`config.mk`:
```
export PLATFORM = ihp-sg13g2
export DESIGN_NAME = pipelined_control_unit
export DESIGN_NICKNAME = d
export VERILOG_FILES = /design/src/rtl/pipelined_control_unit.sv
export SDC_FILE = /design/constraint.sdc
export NUM_CORES = 1
export LEC_CHECK = 0
export BUFFER_PORTS_ARGS = -buffer_cell sg13g2_buf_2
export CAP_MARGIN = 0
export CELL_PAD_IN_SITES_DETAIL_PLACEMENT = 0
export CELL_PAD_IN_SITES_GLOBAL_PLACEMENT = 1
export CORE_ASPECT_RATIO = 0.5
export CORE_UTILIZATION = 35
export DETAILED_ROUTE_END_ITERATION = 7
export PLACE_DENSITY = 0.73
export SETUP_SLACK_MARGIN = 0.2
export SKIP_CTS_REPAIR_TIMING = 1
export SYNTH_ARGS = -nofsm -noshare
export SYNTH_HDL_FRONTEND = slang
export SYNTH_SLANG_ARGS = --single-unit
```
`constraint.sdc`:
```
create_clock -name clk -period 1.2 [get_ports clk]
set_input_delay 0.12 -clock clk [delete_from_list [all_inputs] [get_ports clk]]
set_output_delay 0.12 -clock clk [all_outputs]
set_load 0.05 [all_outputs]
```
`src/rtl/pipelined_control_unit.sv`:
```
// RV32I control unit: decodes the ID instruction and carries its control bundle through the ID/EX, EX/MEM and MEM/WB registers.
// Also detects load-use hazards, inserts bubbles, and keeps a saturating count of illegal instructions.
module pipelined_control_unit #(
    parameter bit EN_UTYPE  = 1'b1,
    parameter bit EN_HAZARD = 1'b1,
    parameter int ILL_CNT_W = 8
) (
    input  logic                 clk,
    input  logic                 rst_n,
    input  logic                 id_valid,
    input  logic [31:0]          id_instr,
    input  logic                 stall_in,
    input  logic                 flush_in,
    output logic                 hazard_stall,
    output logic                 ex_valid,
    output logic [1:0]           ex_alu_a,
    output logic                 ex_alu_b,
    output logic [3:0]           ex_alu_op,
    output logic [2:0]           ex_imm_src,
    output logic [4:0]           ex_branch_op,
    output logic                 ex_illegal,
    output logic                 mem_valid,
    output logic                 mem_data_write_en,
    output logic [2:0]           mem_dm_control,
    output logic                 wb_valid,
    output logic                 wb_reg_write_en,
    output logic [1:0]           wb_rd_data_sel,
    output logic [4:0]           wb_rd,
    output logic                 ill_seen,
    output logic [ILL_CNT_W-1:0] ill_count
);

    localparam logic [6:0] OP_R      = 7'b0110011;
    localparam logic [6:0] OP_IMM    = 7'b0010011;
    localparam logic [6:0] OP_LOAD   = 7'b0000011;
    localparam logic [6:0] OP_STORE  = 7'b0100011;
    localparam logic [6:0] OP_BRANCH = 7'b1100011;
    localparam logic [6:0] OP_LUI    = 7'b0110111;
    localparam logic [6:0] OP_AUIPC  = 7'b0010111;
    localparam logic [6:0] OP_JAL    = 7'b1101111;
    localparam logic [6:0] OP_JALR   = 7'b1100111;

    typedef struct packed {
        logic       valid;
        logic       illegal;
        logic [1:0] alu_a;
        logic       alu_b;
        logic [3:0] alu_op;
        logic [2:0] imm_src;
        logic [4:0] branch_op;
        logic       data_write_en;
        logic [2:0] dm_control;
        logic       reg_write_en;
        logic [1:0] rd_data_sel;
        logic [4:0] rd;
    } ex_ctrl_t;

    typedef struct packed {
        logic       valid;
        logic       data_write_en;
        logic [2:0] dm_control;
        logic       reg_write_en;
        logic [1:0] rd_data_sel;
        logic [4:0] rd;
    } mem_ctrl_t;

    typedef struct packed {
        logic       valid;
        logic       reg_write_en;
        logic [1:0] rd_data_sel;
        logic [4:0] rd;
    } wb_ctrl_t;

    function automatic logic [ILL_CNT_W-1:0] sat_inc(input logic [ILL_CNT_W-1:0] cnt);
        return (cnt == {ILL_CNT_W{1'b1}}) ? cnt : cnt + ILL_CNT_W'(1);
    endfunction

    logic [6:0] w_opcode;
    logic [2:0] w_funct3;
    logic [6:0] w_funct7;
    logic [4:0] w_rd;
    logic [4:0] w_rs1;
    logic [4:0] w_rs2;
    logic       w_legal;
    logic       w_rs1_used;
    logic       w_rs2_used;
    logic       w_hazard;
    ex_ctrl_t   w_dec;
    ex_ctrl_t   w_id;

    ex_ctrl_t         r_ex;
    mem_ctrl_t        r_mem;
    wb_ctrl_t         r_wb;
    logic             r_ill_seen;
    logic [ILL_CNT_W-1:0] r_ill_count;

    assign w_opcode = id_instr[6:0];
    assign w_rd     = id_instr[11:7];
    assign w_funct3 = id_instr[14:12];
    assign w_rs1    = id_instr[19:15];
    assign w_rs2    = id_instr[24:20];
    assign w_funct7 = id_instr[31:25];

    // ID stage: raw decode of the opcode group; legality decided alongside
    always_comb begin
        w_dec      = '0;
        w_legal    = 1'b0;
        w_rs1_used = 1'b0;
        w_rs2_used = 1'b0;
        case (w_opcode)
            OP_R: begin
                w_rs1_used         = 1'b1;
                w_rs2_used         = 1'b1;
                w_dec.reg_write_en = 1'b1;
                w_dec.rd           = w_rd;
                w_dec.alu_op       = {w_funct7[5], w_funct3};
                w_legal            = (w_funct7 == 7'h00) ||
                                     ((w_funct7 == 7'h20) && ((w_funct3 == 3'd0) || (w_funct3 == 3'd5)));
            end
            OP_IMM: begin
                w_rs1_used         = 1'b1;
                w_dec.alu_b        = 1'b1;
                w_dec.reg_write_en = 1'b1;
                w_dec.rd           = w_rd;
                w_dec.alu_op       = {1'b0, w_funct3};
                case (w_funct3)
                    3'd1:    w_legal = (w_funct7 == 7'h00);
                    3'd5: begin
                        w_legal = (w_funct7 == 7'h00) || (w_funct7 == 7'h20);
                        if (w_funct7 == 7'h20) w_dec.alu_op = 4'b1101;
                    end
                    default: w_legal = 1'b1;
                endcase
            end
            OP_LOAD: begin
                w_rs1_used         = 1'b1;
                w_dec.alu_b        = 1'b1;
                w_dec.reg_write_en = 1'b1;
                w_dec.rd_data_sel  = 2'b01;
                w_dec.dm_control   = w_funct3;
                w_dec.rd           = w_rd;
                w_legal            = w_funct3 inside {3'd0, 3'd1, 3'd2, 3'd4, 3'd5};
            end
            OP_STORE: begin
                w_rs1_used          = 1'b1;
                w_rs2_used          = 1'b1;
                w_dec.alu_b         = 1'b1;
                w_dec.imm_src       = 3'b001;
                w_dec.data_write_en = 1'b1;
                w_dec.dm_control    = w_funct3;
                w_legal             = w_funct3 inside {3'd0, 3'd1, 3'd2};
            end
            OP_BRANCH: begin
                w_rs1_used      = 1'b1;
                w_rs2_used      = 1'b1;
                w_dec.imm_src   = 3'b101;
                w_dec.branch_op = {2'b01, w_funct3};
                w_legal         = !(w_funct3 inside {3'd2, 3'd3});
            end
            OP_LUI, OP_AUIPC: begin
                w_dec.alu_a        = (w_opcode == OP_LUI) ? 2'b10 : 2'b01;
                w_dec.alu_b        = 1'b1;
                w_dec.imm_src      = 3'b010;
                w_dec.reg_write_en = 1'b1;
                w_dec.rd           = w_rd;
                w_legal            = EN_UTYPE;
            end
            OP_JAL: begin
                w_dec.alu_a        = 2'b01;
                w_dec.alu_b        = 1'b1;
                w_dec.imm_src      = 3'b110;
                w_dec.rd_data_sel  = 2'b10;
                w_dec.branch_op    = 5'b10000;
                w_dec.reg_write_en = 1'b1;
                w_dec.rd           = w_rd;
                w_legal            = 1'b1;
            end
            OP_JALR: begin
                w_rs1_used         = 1'b1;
                w_dec.alu_b        = 1'b1;
                w_dec.rd_data_sel  = 2'b10;
                w_dec.branch_op    = 5'b10000;
                w_dec.reg_write_en = 1'b1;
                w_dec.rd           = w_rd;
                w_legal            = (w_funct3 == 3'd0);
            end
            default: w_legal = 1'b0;
        endcase
    end

    // Illegal or absent instructions become bubbles; only a real illegal word raises the flag
    always_comb begin
        w_id = '0;
        if (id_valid) begin
            if (w_legal) begin
                w_id       = w_dec;
                w_id.valid = 1'b1;
            end else begin
                w_id.illegal = 1'b1;
            end
        end
    end

    // A load in EX is recognised by its memory write-back select
    assign w_hazard = EN_HAZARD && r_ex.valid && (r_ex.rd_data_sel == 2'b01) && (r_ex.rd != 5'd0) &&
                      id_valid && ((w_rs1_used && (w_rs1 == r_ex.rd)) || (w_rs2_used && (w_rs2 == r_ex.rd)));
    assign hazard_stall = w_hazard;

    // ID/EX, EX/MEM, MEM/WB boundaries
    always_ff @(posedge clk) begin
        if (!rst_n) begin
            r_ex        <= '0;
            r_mem       <= '0;
            r_wb        <= '0;
            r_ill_seen  <= 1'b0;
            r_ill_count <= '0;
        end else if (!stall_in) begin
            r_mem.valid         <= r_ex.valid;
            r_mem.data_write_en <= r_ex.data_write_en;
            r_mem.dm_control    <= r_ex.dm_control;
            r_mem.reg_write_en  <= r_ex.reg_write_en;
            r_mem.rd_data_sel   <= r_ex.rd_data_sel;
            r_mem.rd            <= r_ex.rd;
            r_wb.valid          <= r_mem.valid;
            r_wb.reg_write_en   <= r_mem.reg_write_en;
            r_wb.rd_data_sel    <= r_mem.rd_data_sel;
            r_wb.rd             <= r_mem.rd;
            if (flush_in || w_hazard) begin
                r_ex <= '0;
            end else begin
                r_ex <= w_id;
                if (w_id.illegal) begin
                    r_ill_seen  <= 1'b1;
                    r_ill_count <= sat_inc(r_ill_count);
                end
            end
        end
    end

    assign ex_valid          = r_ex.valid;
    assign ex_alu_a          = r_ex.alu_a;
    assign ex_alu_b          = r_ex.alu_b;
    assign ex_alu_op         = r_ex.alu_op;
    assign ex_imm_src        = r_ex.imm_src;
    assign ex_branch_op      = r_ex.branch_op;
    assign ex_illegal        = r_ex.illegal;
    assign mem_valid         = r_mem.valid;
    assign mem_data_write_en = r_mem.data_write_en;
    assign mem_dm_control    = r_mem.dm_control;
    assign wb_valid          = r_wb.valid;
    assign wb_reg_write_en   = r_wb.reg_write_en;
    assign wb_rd_data_sel    = r_wb.rd_data_sel;
    assign wb_rd             = r_wb.rd;
    assign ill_seen          = r_ill_seen;
    assign ill_count         = r_ill_count;

endmodule

```
Word-level counts from Yosys, hierarchy flattened. Cells that the tools add are included.

Word-level logic and storage cells: 98. Input bits: 37. Output and inout bits: 41. Register bits: 60.

Multiplexer cells: 22. Reduce and logical (&&, ||, !) cells: 29. Bitwise gates (word level): 3. Equality and inequality tests: 19. Add/sub/neg operators: 1.

Operator list (number): $mux W29 (2); $eq A7 B6 Y1 const B (4); $mux W27 (1); $eq A7 B7 Y1 const B (3); $eq A7 B5 Y1 const B (2); $reduce_or A7 Y1 (2); $pmux W3 S4 (1); $eq A5 B5 Y1 (2); $pmux W5 S2 (1); $reduce_bool A5 Y1 (2); $add A8 B1 Y8 const B (1); $eq A8 B8 Y1 const B (1); $mux W4 (2); $pmux W2 S2 (2); $pmux W4 S2 (1); $eq A7 B2 Y1 const B (1); $logic_and A1 B1 Y1 (7); $logic_not A7 Y1 (1); $mux W1 (7); $pmux W1 S7 (1); $eq A3 B2 Y1 const B (2); $eq A3 B3 Y1 const B (2); $reduce_or A2 Y1 (3); $reduce_or A3 Y1 (2); 15 further kinds (21).

Depth between registers and ports, before layout. Gate-level depths: netlist of run 1.

Word-level depth: 9. Gate-level depth with buffers: 10. Depth with buffers taken out: 7.

Worst setup path after synthesis of run 1. Ideal clock, no wire load.

Path type: register to register. From: register r_ex, in the netlist ex_valid. To: register r_ex, in the netlist ex_alu_b. Path slack: -174 ps. Data arrival time: 1251 ps. Data required time: 1078 ps. Path buffers: 2. Cell stages (with the launch flop): 10. Library setup time: 122 ps. Clock period less this slack: 1374 ps. Cells stage by stage: dfrbpq_1 > nand3b_1 > nor4_1 > nand3_1 > a21o_1 > buf_2 > inv_2 > or3_1 > buf_2 > o21ai_1.

Word-level cells in the longest chain between the ends: 6.

Ends and longest elaborated chain: start, declared (line 91) `ex_ctrl_t r_ex;`; start signal, assigned (line 231) `r_ex <= w_id;`; $logic_and A1 B1 Y1 (3 in a row) (line 205) `assign w_hazard = EN_HAZARD && r_ex.valid && (r_ex.rd_data_sel == 2'b01) && (r_ex.rd != 5'd0) &&`; $logic_and A1 B1 Y1 (line 206) `id_valid && ((w_rs1_used && (w_rs1 == r_ex.rd)) || (w_rs2_used && (w_rs2 == r_ex.rd)));`; net hazard_stall (line 14) `output logic hazard_stall,`; $logic_or A1 B1 Y1 (line 228) `if (flush_in || w_hazard) begin`; $mux W29 (line 228).

The timed path passes the listed nets, and every way through them passes these cells. A chain may end at the register's enable or synchronous reset.

Worst setup path in the final report of run 1.
From: register r_ex[3] (netlist name). To: output port hazard_stall.

Word-level cells in the longest chain between the ends: 4. Elaborated cells between the ends (all ways): 9. Classes of those cells: eq/ne: 2; reduce/logical: 7.

Ends and longest elaborated chain (line): $eq A5 B5 Y1 / $reduce_bool A5 Y1 (equally long branches) (206, 205); $logic_and A1 B1 Y1 (on tied branches) (206, 205); $logic_or A1 B1 Y1 / $logic_and A1 B1 Y1 (equally long branches) (206, 205); $logic_and A1 B1 Y1 * (206); end, declared (14).

Mark *: on every way between the ends. The rest lies on a longest branch, timed or not.

==> metrics.yaml, run 1 <==
global_routing:
  grt_remaining_overflow: 0
  grt_pass1_wl_microns: 20500
  grt_antenna_before_repair: 0
  grt_start_max_net_pins: 17
  first_global_vias: 3265
  gr-usage-all-layers: 0.0656
sta:
  fmax_mhz: 647
  finalCriticalPeriod_ns: 1.55
  rsz0062_at_grt: "yes"
  clock-skew-final_ns: 0.00900
  fin_tns_setup_ns: -7.66
  fanout_violations: 1
  relSlewSlack: 0.919
  hold_violations: 0
  final_number_of_max_transition_violations: 0
  final_critical_path_setup_slack_ns: -0.346
  worstMarginPinSlew_ns: 0.203
  finalSetupViolCount: 38
  layout_worst_path_cycle_share: 1.29
critical_path:
  critical_path.startpoint: "r_ex[3]"
  startpoint_type: "register"
  worst_path_most_repeated_cell: "sg13g2_buf_8"
  worstSetupPathType: "register to primary output"
  worstPathRequired_ns: 1.08
  r2r_setup_slack_ns: -0.27
  worst-path-max-fanout: 4
  cpPeakStageDelay_ns: 0.24
  regToRegStartpoint: "r_ex[3]"
  r2r_cells: 10
  critical_path.cell_chain: "xnor2_1 > nand4_1 > or4_1 > a21o_1 > buf_8 > inv_8 > buf_8 > buf_16"
  critical_path.slowest_cell: "sg13g2_or4_1"
  critPathArrivalTime_ns: 1.43
  critical_path.endpoint: "hazard_stall"
  setup.worst_path.end_class: "primary output"
  rr_endpoint: "r_ex[0]"
logic_synthesis:
  yosysSeqAreaShare: 0.486
  synth_mux_area_frac: 0.0153
  synth_cells: 382
  synth_compound_area_frac: 0.121
  syn-cell-area_sq_um: 5950
  yosys.area_share.xor_xnor: 0.0269
  synth_comb_area_leader: "simple AND/OR/NAND/NOR gates"
  syn_avg_cell_area_sq_um: 15.6
  netlist-cell-type-count: 33
  yosys.area_share.simple: 0.273
  synth_ff_type: "sg13g2_dfrbpq_1"
  ff_latch_count_synth: 59
  yosys_warnings: 1
layout:
  syn_to_final_growth_pct: 41.6
  instances_no_fill: 602
  share_of_post_route_cells_with_drive_strength_above_1: 0.216
  multiInputGateArea_sq_um: 2610
  ff_latch_area_sq_um: 2910
  final_nets: 626
  filler_cell_count: 973
  n_antenna_cell: 0
place:
  pre_cts_ws_ns: -0.223
  dp.final_hpwl_microns: 10500
  port_buffers: 77
  numPlacedInstances: 563
  finalWeightedCongestion: 0.472
cts:
  clk_transition_reported_paths_ns: 0.03
  tritoncts: "done"
  clk-insertion-delay-late_ns: 0.30
  ctsLongestPathBuffers: 2
  htree_num_levels: 4
  cts-root-buf: "sg13g2_buf_8"
  tritoncts.num_buffers: 17
  numClockSinks: 59
routing:
  route.antenna.remaining_nets: 0
  detailroute.via_count: 3153
  viasPerCell: 5.24
  aggregate_routed_wire_length_microns: 13400
  detail_route.drc_violations: 0
  detail_route.iter0.violations: 168
  first_pass_iters: 6
  routedWlPerCell_microns: 22.2
outcome:
  failing_checks: "fanout limit, setup timing"
  status: "finished with violations"
pwr:
  power_mw: 5.85
  peakVddDrop_mv: 10.3
  power.leakage_nw: 568
  cellPowerDensity_nw_per_um2: 694
floorplan:
  rows: 24
  top_level_ports: 78
  core_area_sq_um: 16700
  fp.dieH_microns: 127
  floorplan.initialDensity: 0.357
  tapcell.inserted: 0
  die_w_microns: 219
  dieArea_sq_um: 27900
flow_run:
  maxCapViolations: 0
hold_path:
  min_path_type: "input port to register"
==> synthesized netlist by cell type (2+ instances only) <==
library cell / number / area share
sg13g2_nor2b_1: 5 / 0.0076
sg13g2_o21ai_1: 22 / 0.034
sg13g2_nand3_1: 15 / 0.023
sg13g2_a21oi_1: 36 / 0.055
sg13g2_nor4_1: 4 / 0.0073
sg13g2_inv_1: 10 / 0.0092
sg13g2_buf_8: 3 / 0.012
sg13g2_and4_1: 4 / 0.0098
sg13g2_inv_2: 2 / 0.0024
sg13g2_and2_1: 17 / 0.026
sg13g2_nand3b_1: 6 / 0.013
sg13g2_xor2_1: 4 / 0.0098
sg13g2_buf_4: 2 / 0.0049
sg13g2_nand2_1: 55 / 0.067
sg13g2_buf_2: 7 / 0.011
sg13g2_nor2_1: 14 / 0.017
sg13g2_or3_1: 2 / 0.0043
sg13g2_xnor2_1: 7 / 0.017
sg13g2_nor4_2: 2 / 0.0073
sg13g2_buf_1: 31 / 0.038
sg13g2_or4_1: 2 / 0.0049
sg13g2_mux2_1: 5 / 0.015
sg13g2_a22oi_1: 3 / 0.0055
sg13g2_nor3_1: 4 / 0.0061
sg13g2_a21o_1: 9 / 0.019
sg13g2_nand2b_1: 30 / 0.046
sg13g2_nand4_1: 15 / 0.027
sg13g2_a221oi_1: 3 / 0.0073
sg13g2_dfrbpq_1: 59 / 0.49
==> critical path: cells and delay by family (launching register included) <==
kind,cells,cell delay (ns)
simple gates,2,0.46
buf+inv,4,0.24
flops,1,0.20
compound gates,1,0.14
xor+xnor,1,0.09
==> registers in the layout, summed over array words and instances (netlist names) <==
name and flops:
r_ex 12, ill_count 8, r_mem 8, wb_rd 5, ex_alu_op 4, ex_branch_op 4
ex_imm_src 3, mem_dm_control 3, ex_alu_a 2, wb_rd_data_sel 2, ex_alu_b 1, ex_illegal 1
ex_valid 1, ill_seen 1, mem_data_write_en 1, mem_valid 1, wb_reg_write_en 1, wb_valid 1
==> cells in the final DEF, fill, tap and decap left out <==
cell type,n
sg13g2_a21o_1,9
sg13g2_a21oi_1,33
sg13g2_a21oi_2,3
sg13g2_a221oi_1,3
sg13g2_a22oi_1,3
sg13g2_and2_1,17
sg13g2_and4_1,4
sg13g2_buf_1,91
sg13g2_buf_16,17
sg13g2_buf_2,84
sg13g2_buf_4,2
sg13g2_buf_8,6
sg13g2_dfrbpq_1,49
sg13g2_dfrbpq_2,10
sg13g2_inv_1,15
sg13g2_inv_2,1
sg13g2_inv_8,1
sg13g2_mux2_1,5
sg13g2_nand2_1,55
sg13g2_nand2b_1,30
sg13g2_nand3_1,15
sg13g2_nand3b_1,6
sg13g2_nand4_1,15
sg13g2_nor2_1,13
sg13g2_nor2_2,1
sg13g2_nor2b_1,5
sg13g2_nor3_1,4
sg13g2_nor3_2,1
sg13g2_nor4_1,4
sg13g2_nor4_2,2
sg13g2_o21ai_1,22
sg13g2_or2_1,1
sg13g2_or3_1,1
sg13g2_or3_2,2
sg13g2_or4_1,2
sg13g2_tiehi,59
sg13g2_xnor2_1,7
sg13g2_xor2_1,4
==> logic make-up (layout without fill, tap and decap cells) <==
logic type             Yosys count  in the layout
AND/OR/NAND/NOR                178            178
AO/OA/AOI/OAI                   73             73
flip-flops                      59             59
buffers and inverters           55            217
XOR/XNOR                        11             11
multiplexers                     5              5
other                            1             59
==> metal layers <==
metal   part of all wire  global-route usage  routed length [microns]  vias to the layer above
Metal1                 -                   -                        -                     1701
Metal2              0.53               0.159                     7150                     1397
Metal3              0.45               0.109                     6030                       53
Metal4             0.014                   0                      186                        2
Metal5           0.00067                   0                        9                        -
==> how the worst min path moves through the flow <==
stage	startpoint	to	slack [ns]	depth (start not counted)
final	id_instr[10]	r_ex[3]	0.03	2
after floorplan	id_instr[10]	r_ex[3]	0.25	1
after global placement	r_ex[10]	r_ex[10]	0.27	2
after global routing	id_instr[10]	r_ex[3]	0.009	2
after CTS	id_instr[10]	r_ex[3]	0.02	2
after detailed placement	ex_alu_op[0]	ex_alu_op[0]	0.28	2
==> power breakdown <==
group	internal (mW)	switching, mW
Clock	2.10	0.798
Sequential	2.67	0.00288
Combinational	0.116	0.161
==> cell type report <==
type	instances	share of cell area
clock inverters	5	0.00323
flip-flops and latches	59	0.345
repair buffers	173	0.183
clock buffers	27	0.0976
multi-input cells	267	0.310
inverters	12	0.00948
tie cells	59	0.0509
==> per-stage QoR <==
step	hold slack, ns	area [sq um]	util
floorplan	0.252	6440	-
global placement	0.275	7430	0.445
detailed placement	0.276	7430	0.445
CTS	0.0186	8280	0.496
global route	0.00914	8420	0.505
finish	0.0258	8420	0.505
(Power assumes the default switching activity.)
==> run 2, diff against run 1 <==
Settings changed: PLACE_DENSITY 0.73 to 0.7.
Clock period 1.2 ns to 2 ns, I/O delays scaled along.
==> run 2 against run 1 <==
  * The flow finishes with violations (fanout limit)
  * Routed wire length shrank 5.5%
  * Hold slack improved by 0.061 ns
  * Flip-flop and latch count is the same
  * Combinational power shrank 48%
  * Via count is 12% lower
  * Global-route usage decreased by 0.20 points
  * Worst setup slack improved by 0.70 ns
  * First-iteration DRC count shrank 20%
  * Highest routed layer unchanged
==> metrics.yaml, run 2 (synthesis results as in run 1) <==
global_routing:
  grt_antenna_before_repair: 0  # unchanged
  grt_remaining_overflow: 0  # unchanged
  grt_pass1_wl_microns: 19700  # -3.9%
  gr-usage-all-layers: 0.0635  # -0.00205
  first_global_vias: 3023  # -7.4%
  grt_start_max_net_pins: 17  # unchanged
cts:
  htree_num_levels: 4  # unchanged
  ctsLongestPathBuffers: 2  # unchanged
  tritoncts: "done"
  clk_transition_reported_paths_ns: 0.03  # about the same
  tritoncts.num_buffers: 17  # unchanged
  numClockSinks: 59  # unchanged
  clk-insertion-delay-late_ns: 0.30  # about the same
  cts-root-buf: "sg13g2_buf_8"
critical_path:
  worst-path-max-fanout: 5  # +1
  worstPathRequired_ns: 1.80  # +0.72 ns
  critical_path.cell_chain: "xnor2_1 > nand4_1 > or4_1 > a21o_1 > inv_2 > buf_2"
  critical_path.n_buffers_inverters: 2  # -2
  critPathArrivalTime_ns: 1.45  # +0.02 ns
  path_delay_family: "simple AND/OR/NAND/NOR gates"
  setup.worst_path.end_class: "primary output"
  worstSetupPathType: "register to primary output"
  cpPeakStageDelay_ns: 0.25  # about the same
  critical_path.slowest_cell: "sg13g2_dfrbpq_1"
  startpoint_type: "register"
sta:
  layout_worst_path_cycle_share: 0.824
  timing.hold.ws_ns: 0.0869  # +0.0611 ns
  clock-skew-final_ns: 0.0117  # +0.00271 ns
  hold_violations: 0  # unchanged
  fmax_mhz: 607
  finalSetupViolCount: 0  # -100%
  fanout_violations: 1  # unchanged
  final_number_of_max_transition_violations: 0  # unchanged
  finalCriticalPeriod_ns: 1.65
  worstMarginPinSlew_ns: 0.514  # +0.310 ns
  relSlewSlack: 0.795  # -0.124
  fin_tns_setup_ns: 0  # +7.66 ns
  rsz0062_at_grt: "no"
place:
  port_buffers: 77  # unchanged
  finalWeightedCongestion: 0.479  # +1.4%
  dpl-instance-area_sq_um: 6910  # -7.0%
  dp.final_hpwl_microns: 10100  # -4.7%
layout:
  syn_to_final_growth_pct: 29.3
  largest-register: "r_ex"
  finalInstanceArea_sq_um: 7690  # -8.7%
  layout_common_cells: "78 x sg13g2_buf_2, 59 x sg13g2_dfrbpq_1, 59 x sg13g2_tiehi"
  share_of_post_route_cells_with_drive_strength_above_1: 0.191  # -0.0247
  largest_register_ff_count: 12  # unchanged
  n_antenna_cell: 0  # unchanged
  layout_commonest_cell: "sg13g2_buf_2"
  final_nets: 562  # -10%
floorplan:
  floorplan.initialDensity: 0.357  # unchanged
  tapcell.inserted: 0  # unchanged
  core_area_sq_um: 16700  # unchanged
  die_w_microns: 219  # unchanged
  top_level_ports: 78  # unchanged
  fp.dieH_microns: 127  # unchanged
  dieArea_sq_um: 27900  # unchanged
  rows: 24  # unchanged
routing:
  detail_route.iter0.violations: 134  # -20%
  first_pass_iters: 4  # -2
  detailroute.via_count: 2769  # -12%
  viasPerCell: 5.24  # +0.13%
  detail_route.drc_violations: 0  # unchanged
  aggregate_routed_wire_length_microns: 12600  # -5.5%
  route.antenna.remaining_nets: 0  # unchanged
  routedWlPerCell_microns: 23.9  # +7.8%
outcome:
  status: "finished with violations"
  failing_checks: "fanout limit"
pwr:
  pwr-share-clk: 0.487  # -0.008
  switching_power_mw: 0.544  # -43%
  power_switching_share: 0.160  # -0.00468
  peakVddDrop_mv: 37.1  # +260%
  comb_power_share: 0.042  # -0.005
  power_mw: 3.40  # -42%
  internal_power_mw: 2.86  # -41%
  cellPowerDensity_nw_per_um2: 443  # -36%
  power.leakage_nw: 596  # +5.0%
  part_of_the_power_in_registers: 0.471  # +0.013
flow_run:
  maxCapViolations: 0  # unchanged
hold_path:
  min_path_type: "input port to register"
==> run 2: cell count changes in the layout (fill, tap and decap cells not counted), moves of 2 or more <==
cell and delta:
sg13g2_a21oi_1 +3, sg13g2_a21oi_2 -3, sg13g2_buf_1 -60, sg13g2_buf_2 -6, sg13g2_buf_4 -2, sg13g2_buf_8 -5, sg13g2_dfrbpq_1 +10, sg13g2_dfrbpq_2 -10
==> run 2: area by class of cell <==
| cell class | count | area (sq um) |
|---|---|---|
| clock buffers | 17 | 749 |
| flip-flops and latches | 59 | 2890 |
| inverters | 12 | 68.9 |
| fillers | 1038 | 8990 |
| tie cells | 59 | 428 |
| multi-input cells | 267 | 2590 |
| repair buffers | 109 | 933 |
| clock inverters | 5 | 27.2 |
==> run 2: power groups by stage <==
stage | Combinational, mW | Clock (mW) | Sequential [mW]
CTS | 0.143 | 1.68 | 1.60
floorplan | 0.0874 | 0 | 1.62
global route | 0.161 | 1.74 | 1.60
finish | 0.144 | 1.66 | 1.60
detailed placement | 0.143 | 0 | 1.62
global placement | 0.143 | 0 | 1.62
==> run 2: metal layers <==
layer | GRT usage | vias up | wire length (microns)
Metal4 | 0 | 2 | 87
Metal1 | - | 1558 | -
Metal5 | 0 | - | 5
Metal2 | 0.158 | 1186 | 6970
Metal3 | 0.103 | 23 | 5580
==> run 2: final timing paths <==
path	start	to	cells past startpoint	slack (ns)
setup / recovery	r_ex[4]	hazard_stall	6	0.35
hold / removal	id_instr[7]	r_ex[0]	2	0.09
setup reg to reg	r_ex[1]	ex_alu_op[0]	6	0.46
hold reg to reg	ex_alu_b	ex_alu_b	2	0.28
==> run 2: stage by stage <==
stage	std cells	util	worst slack, ns
detailed placement	506	0.414	0.342
global placement	506	0.414	0.351
floorplan	440	-	0.626
finish	528	0.461	0.352
global route	528	0.461	0.218
CTS	528	0.461	0.299
